===== src/rtl/sprite_fetch_arbiter.sv =====
// Round-robin arbiter sharing one sprite ROM + palette mapper between NUM_REQ pixel requesters.
// A tag pipeline tracks each read in flight and routes the returned pixel back to its requester.
module sprite_fetch_arbiter #(
  parameter int NUM_REQ    = 2,
  parameter int SPR_W      = 32,
  parameter int SPR_H      = 32,
  parameter int NUM_FRAMES = 4,
  parameter int BASE_ADDR  = 0,
  parameter int XW         = 6,
  parameter int FW         = 3,
  parameter int RD_LAT     = 2
) (
  input  logic                  Clk,
  input  logic                  Reset_n,
  input  logic                  flush,
  input  logic [NUM_REQ-1:0]    req_valid,
  output logic [NUM_REQ-1:0]    req_ready,
  input  logic [NUM_REQ*XW-1:0] req_x,
  input  logic [NUM_REQ*XW-1:0] req_y,
  input  logic [NUM_REQ*FW-1:0] req_frame,
  output logic [18:0]           map_address,
  input  logic [7:0]            map_red,
  input  logic [7:0]            map_green,
  input  logic [7:0]            map_blue,
  input  logic                  map_zero,
  output logic [NUM_REQ-1:0]    rsp_valid,
  output logic [7:0]            rsp_red,
  output logic [7:0]            rsp_green,
  output logic [7:0]            rsp_blue,
  output logic                  rsp_zero
);

  localparam int IDW  = (NUM_REQ > 1) ? $clog2(NUM_REQ) : 1;
  localparam int NSTG = RD_LAT + 1;

  logic [IDW-1:0]            rr_ptr_q, rr_ptr_d;
  logic [IDW-1:0]            gnt_id;
  logic [IDW-1:0]            scan_idx;
  logic                      gnt_any;
  int                        scan;

  logic [XW-1:0]             x_sel, y_sel;
  logic [FW-1:0]             frame_sel;
  logic                      oor_sel;

  logic [18:0]               map_address_q, map_address_d;

  logic [NSTG-1:0]           stg_vld_q, stg_vld_d;
  logic [NSTG-1:0][IDW-1:0]  stg_id_q, stg_id_d;
  logic [NSTG-1:0]           stg_oor_q, stg_oor_d;

  logic [NUM_REQ-1:0]        rsp_valid_q, rsp_valid_d;
  logic [7:0]                rsp_red_q, rsp_red_d;
  logic [7:0]                rsp_green_q, rsp_green_d;
  logic [7:0]                rsp_blue_q, rsp_blue_d;
  logic                      rsp_zero_q, rsp_zero_d;

  // Grant: first valid requester after rr_ptr, nothing while flushing.
  always_comb begin
    req_ready = '0;
    gnt_any   = 1'b0;
    gnt_id    = rr_ptr_q;
    scan      = 0;
    scan_idx  = '0;
    if (!flush) begin
      for (int k = 1; k <= NUM_REQ; k++) begin
        scan     = (int'(rr_ptr_q) + k) % NUM_REQ;
        scan_idx = IDW'(scan);
        if (!gnt_any && req_valid[scan_idx]) begin
          gnt_any = 1'b1;
          gnt_id  = scan_idx;
        end
      end
    end
    if (gnt_any) req_ready[gnt_id] = 1'b1;
    rr_ptr_d = gnt_any ? gnt_id : rr_ptr_q;
  end

  // Field select for the granted requester, flat ROM address and range check.
  always_comb begin
    x_sel     = '0;
    y_sel     = '0;
    frame_sel = '0;
    for (int i = 0; i < NUM_REQ; i++) begin
      if (gnt_id == IDW'(i)) begin
        x_sel     = req_x[i*XW +: XW];
        y_sel     = req_y[i*XW +: XW];
        frame_sel = req_frame[i*FW +: FW];
      end
    end
    oor_sel = (int'(x_sel) >= SPR_W) || (int'(y_sel) >= SPR_H) ||
              (int'(frame_sel) >= NUM_FRAMES);
    map_address_d = map_address_q;
    if (gnt_any) begin
      map_address_d = 19'(BASE_ADDR) + 19'(frame_sel) * 19'(SPR_W * SPR_H) +
                      19'(y_sel) * 19'(SPR_W) + 19'(x_sel);
    end
  end

  // Tag pipeline advance; last stage lines up with the mapper output.
  always_comb begin
    stg_vld_d   = flush ? '0 : {stg_vld_q[NSTG-2:0], gnt_any};
    stg_id_d    = {stg_id_q[NSTG-2:0], gnt_id};
    stg_oor_d   = {stg_oor_q[NSTG-2:0], oor_sel};
    rsp_valid_d = '0;
    rsp_red_d   = rsp_red_q;
    rsp_green_d = rsp_green_q;
    rsp_blue_d  = rsp_blue_q;
    rsp_zero_d  = rsp_zero_q;
    if (stg_vld_q[NSTG-1] && !flush) begin
      rsp_valid_d[stg_id_q[NSTG-1]] = 1'b1;
      if (stg_oor_q[NSTG-1]) begin
        rsp_red_d   = 8'h00;
        rsp_green_d = 8'h00;
        rsp_blue_d  = 8'h00;
        rsp_zero_d  = 1'b1;
      end else begin
        rsp_red_d   = map_red;
        rsp_green_d = map_green;
        rsp_blue_d  = map_blue;
        rsp_zero_d  = map_zero;
      end
    end
  end

  // Register boundary: grant state, issued address, tags and response.
  always_ff @(posedge Clk or negedge Reset_n) begin
    if (!Reset_n) begin
      rr_ptr_q      <= IDW'(NUM_REQ - 1);
      map_address_q <= 19'(BASE_ADDR);
      stg_vld_q     <= '0;
      stg_id_q      <= '0;
      stg_oor_q     <= '0;
      rsp_valid_q   <= '0;
      rsp_red_q     <= 8'h00;
      rsp_green_q   <= 8'h00;
      rsp_blue_q    <= 8'h00;
      rsp_zero_q    <= 1'b1;
    end else begin
      rr_ptr_q      <= rr_ptr_d;
      map_address_q <= map_address_d;
      stg_vld_q     <= stg_vld_d;
      stg_id_q      <= stg_id_d;
      stg_oor_q     <= stg_oor_d;
      rsp_valid_q   <= rsp_valid_d;
      rsp_red_q     <= rsp_red_d;
      rsp_green_q   <= rsp_green_d;
      rsp_blue_q    <= rsp_blue_d;
      rsp_zero_q    <= rsp_zero_d;
    end
  end

  assign map_address = map_address_q;
  assign rsp_valid   = rsp_valid_q;
  assign rsp_red     = rsp_red_q;
  assign rsp_green   = rsp_green_q;
  assign rsp_blue    = rsp_blue_q;
  assign rsp_zero    = rsp_zero_q;

endmodule


===== config.mk =====
export PLATFORM = asap7
export DESIGN_NAME = sprite_fetch_arbiter
export DESIGN_NICKNAME = d
export VERILOG_FILES = /design/src/rtl/sprite_fetch_arbiter.sv
export SDC_FILE = /design/constraint.sdc
export NUM_CORES = 1
export LEC_CHECK = 0
export BUFFER_PORTS_ARGS = -buffer_cell BUFx2_ASAP7_75t_R
export CORE_ASPECT_RATIO = 1.4
export CORE_UTILIZATION = 56
export CORNER = BC
export CTS_BUF_LIST = BUFx4_ASAP7_75t_R BUFx8_ASAP7_75t_R BUFx16f_ASAP7_75t_R
export DETAILED_ROUTE_END_ITERATION = 10
export HOLD_SLACK_MARGIN = 10.0
export PLACE_DENSITY = 0.87
export SETUP_SLACK_MARGIN = 10.0
export SYNTH_ARGS = -nofsm -noshare
export SYNTH_HDL_FRONTEND = slang
export SYNTH_SLANG_ARGS = --single-unit

===== constraint.sdc =====
# times in ps, capacitances in fF
create_clock -name Clk -period 430 [get_ports Clk]
set_input_delay 21.5 -clock Clk [delete_from_list [all_inputs] [get_ports Clk]]
set_output_delay 21.5 -clock Clk [all_outputs]
set_load 1 [all_outputs]

* Word-level counts from Yosys, hierarchy flattened *
Index checks and enable logic that the tools add are counted.
W data, S select, Z words.

cells by class
  div/mod/pow operators = 0
  $mul = 0
  equality and inequality tests = 0
  $add $sub $neg = 4
  mux-type cells = 25
  shift operators = 0
  reductions and logical operators = 8
  magnitude comparators = 9
  bitwise logic cells = 0

operators with widths
  kind                   number
  $mux W8                3
  $add A14 B6 Y15        1
  $add A13 B11 Y14       1
  $mux W1                14
  $ge A6 B6 Y1 const B   2
  $mux W6                2
  $lt A1 B2 Y1 const B   4
  $mux W3                2
  $logic_and A1 B1 Y1    4
  $mux W2                2
  $ge A3 B3 Y1 const B   1
  $add A1 B1 Y1 const B  2
  $demux W1 S1           2
  $ge A1 B1 Y1 const B   2
  $logic_not A1 Y1       2
  $logic_or A1 B1 Y1     2

word-level totals
  memory bits (writable) = 0
  word-level logic and storage cells = 58
  memory bits (read-only) = 0
  output and inout port bits = 48
  input port bits = 60
  bits in latches = 0
  memories kept = 0
  register bits = 56

* Longest topological paths before layout *
Gate-level depths: netlist of the first run.

  word-level depth = 14
  mapped depth = 10
  depth with buffers taken out = 8

* Worst setup path before layout of the first run *
No wires, ideal clock.

  path kind = reg2reg
  start = reg rr_ptr_q
  end = reg map_address_q[10] (netlist: map_address[10])
  stages on the path, launching flop included = 10
  required time = 415.3 ps
  period minus slack after synthesis = 257.7 ps
  buffers on the path = 2
  setup time = 14.7 ps
  arrival = 243.0 ps
  slack = 172.3 ps
  cells stage by stage = DFFASRHQNx1 -> INVx2 -> BUFx3 -> AO32x2 -> AND4x2 -> AND3x1 -> BUFx6f -> FAx1 -> NAND2x1 -> OA21x2

between the ends
  cells in the longest elaborated chain, start to end = 12
  elaborated cells between the ends (all ways) = 20
  classes of those cells = 4 x add/sub; 14 x mux; 2 x reduce/logical

RTL lines
  item                                        line  source
  start, declared                             36    logic [IDW-1:0] rr_ptr_q, rr_ptr_d;
  start signal, assigned                      129   rr_ptr_q <= IDW'(NUM_REQ - 1);
  start signal, assigned                      140   rr_ptr_q <= rr_ptr_d;
  $add A1 B1 Y1                               67    scan = (int'(rr_ptr_q) + k) % NUM_REQ;
  $mux W1 (not written as such) (2 in a row)  69    if (!gnt_any && req_valid[scan_idx]) begin
  $mux W1                                     69
  $mux W1                                     65    if (!flush) begin
  $logic_not A1 Y1                            69
  $logic_and A1 B1 Y1                         69
  $mux W1                                     69
  $mux W1                                     65
  $mux W6 / $mux W3 (equally long branches)   85    if (gnt_id == IDW'(i)) begin
  $add A13 B11 Y14                            95    map_address_d = 19'(BASE_ADDR) + 19'(frame_sel) * 19'(SPR_W * SPR_H) +
  $add A14 B6 Y15                             96    19'(y_sel) * 19'(SPR_W) + 19'(x_sel);
  end signal, assigned                        130   map_address_q <= 19'(BASE_ADDR);
  end signal, assigned                        141   map_address_q <= map_address_d;
  end, declared                               46    logic [18:0] map_address_q, map_address_d;

Parallel ways exist; a longest one is shown, timed or not. The select of a mux whose other input is x is not followed.
A chain may end at the register's enable or synchronous reset.

* Worst setup path after layout of the first run *
Same ends and word-level chain as after synthesis.

==> results of run 1 <==
## worst max path at each step
| stage | end | cells past startpoint |
|---|---|---|
| final | map_address[10] | 7 |
| after global routing | map_address[10] | 7 |
| after CTS | map_address[10] | 7 |
| after detailed placement | map_address[10] | 7 |
| after global placement | map_address[10] | 7 |
| after floorplan | map_address[10] | 9 |
## metrics by stage
stage	setup slack (ps)	power, mW	instance area [um^2]	utilization	hold slack, ps
3_5_place_dp	128.2	0.3994	51.76	0.7160	31.40
3_3_place_gp	131.4	0.3967	51.76	0.7160	31.12
6_report	122.7	0.5002	56.24	0.7779	11.38
2_1_floorplan	172.3	0.3472	44.21	-	-4.292
5_1_grt	111.8	0.5188	56.24	0.7779	10.39
4_1_cts	126.5	0.4979	56.16	0.7769	10.52
## power groups by stage
stage	Combinational [mW]	Sequential, mW	Clock (mW)
detailed placement	0.194	0.206	0
CTS	0.204	0.201	0.0923
floorplan	0.149	0.198	0
global placement	0.192	0.205	0
global route	0.216	0.204	0.0988
finish	0.206	0.202	0.0920
## state kept, by name (all words and copies together) (netlist names)
| register | count |
|---|---|
| map_address | 14 |
| rsp_blue | 8 |
| rsp_green | 8 |
| rsp_red | 8 |
| stg_oor_q | 3 |
| stg_vld_q | 3 |
| rsp_valid | 2 |
| stg_id_d | 2 |
| rr_ptr_q | 1 |
| rsp_zero | 1 |
| stg_id_q | 1 |
## cell families (layout without fill, tap and decap cells)
logic type / count (synthesis) / in the layout / synth area share
compound gates: 72 / 72 / 0.1683
xor+xnor: 3 / 3 / 0.01150
fa+ha+maj: 1 / 1 / 0.004878
buf+inv: 75 / 212 / 0.1042
flops: 51 / 51 / 0.4620
other cells: 2 / 56 / 0.002091
simple gates: 115 / 115 / 0.2470
## critical path, stage by stage, from the launching register on
cell	delay, ps
DFFASRHQNx1	77
INVx2	33
OR3x1	49
NAND2x1	41
AO21x1	26
FAx1	35
NAND2x1	14
OA21x2	18
## cell usage in the layout, fill, tap and decap left out, drive strengths merged
cell	instances
BUF	159
INV	53
DFFASRHQN	51
TIEHI	51
AO21	39
AND3	34
OR3	24
AND2	21
OA21	21
OR2	15
NAND2	11
AO32	9
TIELO	5
NOR2	4
AND4	3
NOR3	2
OAI22	2
XNOR2	2
OA211	1
XOR2	1
NAND3	1
FA	1
## layer usage
layer  routed length [um]  vias to the layer above  GRT usage
M3                    521                      339     0.2420
M6                      0                        0          0
M1                      -                     1361          -
M4                    121                       63    0.02687
M2                    294                     1854     0.2273
M7                      0                        -          0
M5                     46                        0    0.03826
## cell type report
type                       count  area (um^2)
clock inverter                 2       0.1458
sequential                    51        19.33
tap                           74        2.158
fill                         328        16.05
tie                           56        2.449
multi-input combinational    191        18.06
inverter                      51        2.318
clock buffer                   6       0.6124
timing repair buffer         153        11.15
==> impl_metrics.ini, run 1 <==
[run_status]
status = finished clean

[floorplan]
core_um2 = 72.29
row_count = 37
die_area_um2 = 113.8
chipWidth_um = 9.305
ios = 108
fp.dieH_um = 12.23
start_util = 0.5789

[critical_path]
crit-reg2reg-launch = rr_ptr_q
reg2reg_setup_slack_ps = 123
required_ps = 463
cp.arrival_ps = 340
crit_path_end_kind = flip-flop
start_kind = flip-flop
r2r_cells = 7
r2r-end = map_address[10]
critPathKind = reg2reg
worst-path-max-fanout = 16
critPathLaunch = rr_ptr_q

[min_path]
holdPathEnd = stg_oor_q[0]
holdPathStages = 3
min_from = req_frame[5]
hold_class = in2reg

[final_layout]
area_growth_syn_to_layout_pct = 34.39
antenna_cells = 0
final_net_count = 570
drive_gt1_frac = 0.4490
fin_cells = 584

[global_routing]
grt_max_degree = 52
grt_pass1_wl_mm = 1.645
track_usage = 0.1098
grt.overflow.total = 0
grt_pass1_vias = 3489

[clock_tree]
cts_tree = done
cts_resized = 0
clk_pin_slew_worst_paths_ps = 21
numCtsBuffers = 5
cts.sinks = 51
holdBufCountCts = 50
clockRootBuffer = BUFx4
cts_htree_levels = 2
insertion_delay_ps = 44
cts_setup_buffers = 0
cts_buffer_depth = 2

[synthesis]
ys_types = 29
ys_warn_count = 1
syn_avg_cell_area_um2 = 0.1312
synth_top_area_share = 0.4620
synth-seq-cells = 51
synthMostInstantiatedCell = DFFASRHQNx1
synth.area.top_cells = DFFASRHQNx1 (46%), AO21x1 (7.9%), AND3x1 (7.1%)
yosysSeqAreaShare = 0.4620
syn_area_um2 = 41.85
ys.flop_type = DFFASRHQNx1
synthTopCellsByCount = DFFASRHQNx1 (51), INVx1 (47), AO21x1 (38)
yosys.area.top_type = DFFASRHQNx1
async_reset_ff_frac = 1.000
synthCells = 319

[timing]
maxSlewViolCount = 0
slew_headroom = 0.4375
fmax_mhz = 3254
fin_worst_skew_ps = 3.604
tns_ps = 0
tightest_slew_ps = 180.0
rsz0062_at_grt = false
finalCriticalPeriod_ps = 307.3
period_share = 0.7146
hold_violations = 0
finalSetupViolCount = 0

[pwr]
p_per_area_nw_per_um2 = 8894
netSwitchingFraction = 0.3431
p_int_mw = 0.3285
seq_power_share = 0.404
leakage_nw = 28.53
peakVddDrop_uv = 2665
p_switching_mw = 0.1716
p_clk_frac = 0.184
comb_power_share = 0.412

[drt]
dr.pass1.iters = 4
route.vias.total = 3617
final_antenna_net_count = 0
first_iter_violations = 77
drc = 0
wl_per_cell_um = 1.685
drt_wl_total_um = 984
viasPerCell = 6.193

[placement]
dp.cells = 525
numPortBuffers = 102
place.gp.congestion = 0.5587
hpwl_um = 663

[job]
drv_cap = 0
(Power assumes the default switching activity.)
==> inputs of run 2 (changes only) <==
--- a/config.mk
+++ b/config.mk
@@ -5,14 +5,15 @@
 export SDC_FILE = /design/constraint.sdc
 export NUM_CORES = 1
 export LEC_CHECK = 0
+export ABC_AREA = 1
 export BUFFER_PORTS_ARGS = -buffer_cell BUFx2_ASAP7_75t_R
 export CORE_ASPECT_RATIO = 1.4
-export CORE_UTILIZATION = 56
+export CORE_UTILIZATION = 46
 export CORNER = BC
 export CTS_BUF_LIST = BUFx4_ASAP7_75t_R BUFx8_ASAP7_75t_R BUFx16f_ASAP7_75t_R
 export DETAILED_ROUTE_END_ITERATION = 10
 export HOLD_SLACK_MARGIN = 10.0
-export PLACE_DENSITY = 0.87
+export PLACE_DENSITY = 0.78
 export SETUP_SLACK_MARGIN = 10.0
 export SYNTH_ARGS = -nofsm -noshare
 export SYNTH_HDL_FRONTEND = slang
==> constraint.sdc (replaced) <==
# times in ps, capacitances in fF
create_clock -name Clk -period 280 [get_ports Clk]
set_input_delay 14 -clock Clk [delete_from_list [all_inputs] [get_ports Clk]]
set_output_delay 14 -clock Clk [all_outputs]
set_load 1 [all_outputs]
==> impl_metrics.ini, run 2 <==
[drt]
first_iter_violations = 66
dr_wl_m3_um = 436
route.vias.total = 3189
drt_wl_total_um = 850
dr.pass1.iters = 4
viasPerCell = 5.423
dr_wl_m4_um = 117
wl_m2_um = 265
wl_per_cell_um = 1.446
drc = 0
top_layer = M5
final_antenna_net_count = 0

[floorplan]
ios = 108
row_count = 39
die_area_um2 = 121.8
fp.dieH_um = 12.66
core_um2 = 79.61
chipWidth_um = 9.617
start_util = 0.4694

[final_layout]
final_area_um2 = 56.03
layout_common_cells = BUFx2 (196), INVx1 (55), DFFASRHQNx1 (51), TIEHIx1 (51), AO21x1 (34)
layout_commonest_cell = BUFx2
largest_reg_flops = 14
final_net_count = 570
antenna_cells = 0
drive_gt1_frac = 0.4412
fin_util = 0.7038
area_growth_syn_to_layout_pct = 49.94

[global_routing]
grt_pass1_wl_mm = 1.395
grt_max_degree = 52
track_usage = 0.08854
grt.overflow.total = 0
grt_pass1_vias = 3082

[synthesis]
synth_top_area_share = 0.5174
synth-compound-area-share = 0.1892
yosysSeqAreaShare = 0.5174
synth.area.top_cells = DFFASRHQNx1 (52%), AO21x1 (8.0%), INVx1 (6.4%)
syn_area_um2 = 37.37
ys_warn_count = 1
ys_types = 28
ys.flop_type = DFFASRHQNx1
synth_xor_area_frac = 0
yosys.area.top_type = DFFASRHQNx1
synth_comb_area_leader = compound AO/OA/AOI/OAI gates
synthTopCellsByCount = INVx1 (55), DFFASRHQNx1 (51), AO21x1 (34)
yosys.area_share.adder = 0.005462
async_reset_ff_frac = 1.000
synthMostInstantiatedCell = INVx1
syn_avg_cell_area_um2 = 0.1415
synth-seq-cells = 51
synthCells = 264
synth-simple-area-share = 0.1795

[clock_tree]
clockRootBuffer = BUFx4
cts_htree_levels = 2
cts_buffer_depth = 2
cts.sinks = 51
clk_pin_slew_worst_paths_ps = 19
cts_tree = done
insertion_delay_ps = 43
numCtsBuffers = 5
cts_resized = 0

[min_path]
hold_class = in2reg

[timing]
finalCriticalPeriod_ps = 255.1
finalSetupViolCount = 0
hold_violations = 0
rsz0062_at_grt = false
period_share = 0.9111
tns_ps = 0
tightest_slew_ps = 170.3
maxSlewViolCount = 0
worst_slack_ps = 24.91
slew_headroom = 0.4679
fin_worst_skew_ps = 2.684
fmax_mhz = 3920

[placement]
place_ws_ps = 17.04
hpwl_um = 585.5
place.gp.congestion = 0.5234
numPortBuffers = 102
placed_area_um2 = 48.26

[run_status]
status = finished clean

[critical_path]
reg2reg_setup_slack_ps = 25
critPathKind = reg2reg
cp.arrival_ps = 285
worst-path-max-fanout = 9
start_kind = flip-flop
crit_path_end_kind = flip-flop
required_ps = 310

[pwr]
p_per_area_nw_per_um2 = 12400
leakage_nw = 25.61
peakVddDrop_uv = 3908

[job]
drv_cap = 0
## run 2: cell type report
cell class	count	area, um^2
Sequential cell	51	19.33
Tie cell	56	2.449
Inverter	58	2.610
Timing Repair Buffer	199	14.61
Clock inverter	1	0.05832
Tap cell	78	2.274
Multi-Input combinational cell	138	13.98
Fill cell	384	23.58
Clock buffer	7	0.7144
## run 2: power by group
part / internal [mW] / switching, mW / leakage [nW]
Clock: 0.0611 / 0.0814 / 0.565
Combinational: 0.135 / 0.140 / 19.4
Sequential: 0.256 / 0.0213 / 5.60
Total: 0.452 / 0.243 / 25.6
## run 2: critical path, stage by stage (launching register included)
cell and delay (ps):
DFFASRHQNx1 53, INVx3 11, OAI21x1 31, NAND2x2 21
NOR2x1 11, NOR2x1 12, NAND2x1 15, NOR3x1 21
FAx1 40, NOR2x1 11, AO21x1 14
## run 2: metrics by stage
| step | hold WS [ps] | total power [mW] | std cells |
|---|---|---|---|
| floorplan | -11.79 | 0.4453 | 318 |
| global placement | 30.18 | 0.5135 | 485 |
| detailed placement | 30.24 | 0.5160 | 485 |
| CTS | 10.01 | 0.6911 | 585 |
| global route | 10.19 | 0.7213 | 588 |
| finish | 10.45 | 0.6945 | 588 |
## run 2: cell families (layout without fill, tap and decap cells)
logic type,count (synthesis),count (layout)
compound gates,67,67
fa+ha+maj,1,1
buf+inv,73,265
flops,51,51
other cells,2,56
simple gates,70,70
## run 2: worst paths after layout
check,startpoint,end,cells past startpoint
min,flush,stg_vld_q[1],4
min reg2reg,stg_oor_q[1],stg_oor_q[2],1
max in group asynchronous,Reset_n,rsp_zero,2
min in group asynchronous,Reset_n,rsp_blue[3],2
max,rr_ptr_q,map_address[10],10
max reg2reg,rr_ptr_q,map_address[10],10
## run 2: layer usage
metal / vias up / GRT usage
M5: 0 / 0.02520
M3: 223 / 0.1869
M2: 1667 / 0.1810
M1: 1258 / -
M7: - / 0
M4: 41 / 0.04148
M6: 0 / 0
## run 2: what timing repair did
action / CTS / global route
hold buffers: 92 / 2
setup buffers: 0 / 1
endpoints found under the hold margin: 80 / 1
setup endpoints to repair: 0 / 1
==> inputs of run 3 (changes only) <==
--- a/config.mk
+++ b/config.mk
@@ -7,13 +7,16 @@
 export LEC_CHECK = 0
 export ABC_AREA = 1
 export BUFFER_PORTS_ARGS = -buffer_cell BUFx2_ASAP7_75t_R
+export CELL_PAD_IN_SITES_DETAIL_PLACEMENT = 1
+export CELL_PAD_IN_SITES_GLOBAL_PLACEMENT = 1
 export CORE_ASPECT_RATIO = 1.4
-export CORE_UTILIZATION = 46
+export CORE_MARGIN = 2
+export CORE_UTILIZATION = 35
 export CORNER = BC
 export CTS_BUF_LIST = BUFx4_ASAP7_75t_R BUFx8_ASAP7_75t_R BUFx16f_ASAP7_75t_R
 export DETAILED_ROUTE_END_ITERATION = 10
 export HOLD_SLACK_MARGIN = 10.0
-export PLACE_DENSITY = 0.78
+export PLACE_DENSITY_LB_ADDON = 0.1
 export SETUP_SLACK_MARGIN = 10.0
 export SYNTH_ARGS = -nofsm -noshare
 export SYNTH_HDL_FRONTEND = slang
==> impl_metrics.ini, run 3 (synthesis results as in run 2) <==
[global_routing]
grtUsagem3 = 0.1383
grt_max_degree = 29
grt.overflow.total = 0
grt_use_m2 = 0.1161
grt_pass1_wl_mm = 1.697
use_m4 = 0.02996
grt_pass1_vias = 3274
track_usage = 0.06424
busiest_layer = M3

[timing]
finalSetupViolCount = 0
hold_violations = 0
tns_ps = 0
fmax_mhz = 3867
rsz0062_at_grt = false
fin_worst_skew_ps = 2.767
slew_headroom = 0.5538
period_share = 0.9236
tightest_slew_ps = 142.8
maxSlewViolCount = 0
finalCriticalPeriod_ps = 258.6

[pwr]
leakage_nw = 26.46
peakVddDrop_uv = 2921
p_per_area_nw_per_um2 = 12270
fin_total_pwr_mw = 0.7035

[drt]
dr.pass1.iters = 4
dr_wl_m3_um = 544
wl_per_cell_um = 1.755
drt_wl_total_mm = 1.072
drc = 0
final_antenna_net_count = 0
route.vias.total = 3232
dr_wl_m4_um = 109
wl_m2_um = 342
first_iter_violations = 96
viasPerCell = 5.290

[final_layout]
layout_commonest_cell = BUFx2
final_net_count = 583
antenna_cells = 0
largest_reg_flops = 14
fin_cells = 611
drive_gt1_frac = 0.4551
layout_common_cells = BUFx2 (206), INVx1 (55), DFFASRHQNx1 (51), TIEHIx1 (51), AO21x1 (34)
fill_cells = 844
area_growth_syn_to_layout_pct = 53.45

[clock_tree]
numCtsBuffers = 5
cts.sinks = 51
insertion_delay_ps = 44
cts_tree = done
cts_buffer_depth = 2
cts_htree_levels = 2
clk_pin_slew_worst_paths_ps = 21
cts_resized = 0
clockRootBuffer = BUFx4

[critical_path]
required_ps = 311
start_kind = flip-flop
critPathKind = reg2reg
crit_path_end_kind = flip-flop
cp.arrival_ps = 290
worst-path-max-fanout = 9

[run_status]
status = finished clean

[placement]
hpwl_um = 764.3
numPortBuffers = 102
dp.cells = 497
place.gp.congestion = 0.5281

[floorplan]
chipWidth_um = 12.73
fp.dieH_um = 16.23
die_area_um2 = 206.6
start_util = 0.3641
row_count = 44
core_um2 = 102.6
ios = 108

[job]
drv_cap = 0

[min_path]
hold_class = in2reg
-- run 3: timing repair --
action | CTS | global route
setup endpoints to repair | 1 | 1
setup buffers | 1 | 1
hold buffers | 103 | 1
cloned | 0 | 0
endpoints found under the hold margin | 63 | 1
-- run 3: final timing paths --
check | endpoint | from | slack, ps | cells past startpoint
min in group asynchronous | rsp_green[2] | Reset_n | 13 | 4
setup / recovery | map_address[10] | rr_ptr_q | 21 | 10
hold reg to reg | stg_oor_q[2] | stg_oor_q[1] | 29 | 1
max in group asynchronous | rr_ptr_q | Reset_n | 219 | 4
hold / removal | map_address[5] | req_y[6] | 10 | 6
setup reg to reg | map_address[10] | rr_ptr_q | 21 | 10
-- run 3: report_power, final --
part           leakage, nW  internal [mW]  total (mW)  switching [mW]
sequential            5.60          0.256       0.277          0.0214
combinational         20.3          0.142       0.286           0.144
clock                0.544         0.0490       0.141          0.0915
-- run 3: area by class of cell --
class                           instances  area [um^2]  share of cell area
Sequential cell                        51        19.33              0.3371
Tap cell                               88        2.566             0.04475
Multi-Input combinational cell        138        13.98              0.2438
Inverter                               58        2.610             0.04551
Clock buffer                            5       0.5103            0.008899
Tie cell                               56        2.449             0.04272
Clock inverter                          3       0.2333            0.004068
Timing Repair Buffer                  212        15.66              0.2731
-- run 3: routing by layer --
| layer | share of wire | up-vias |
|---|---|---|
| M7 | 0 | - |
| M6 | 0 | 0 |
| M5 | 0.070 | 0 |
| M4 | 0.10 | 58 |
| M3 | 0.51 | 180 |
| M2 | 0.32 | 1710 |
| M1 | - | 1284 |
-- run 3: critical path, stage by stage, from the launching register on --
cell         delay, ps
DFFASRHQNx1         54
BUFx6f              20
NAND3x2             24
NAND2x2             11
NOR2x1              10
NOR2x1              12
NAND2x1             18
NOR3x1              23
FAx1                45
NOR2x1              11
AO21x1              14
-- run 3: through the flow --
stage                     cell area [um^2]  setup WS, ps    util  hold WS, ps
after global placement               48.73         19.97  0.4747        28.60
after global routing                 57.34         11.04  0.5587        10.39
after CTS                            57.12         21.91  0.5565        10.08
after floorplan                      39.73         25.73       -       -11.79
final                                57.34         21.41  0.5587        10.28
after detailed placement             48.73         13.30  0.4747        28.70
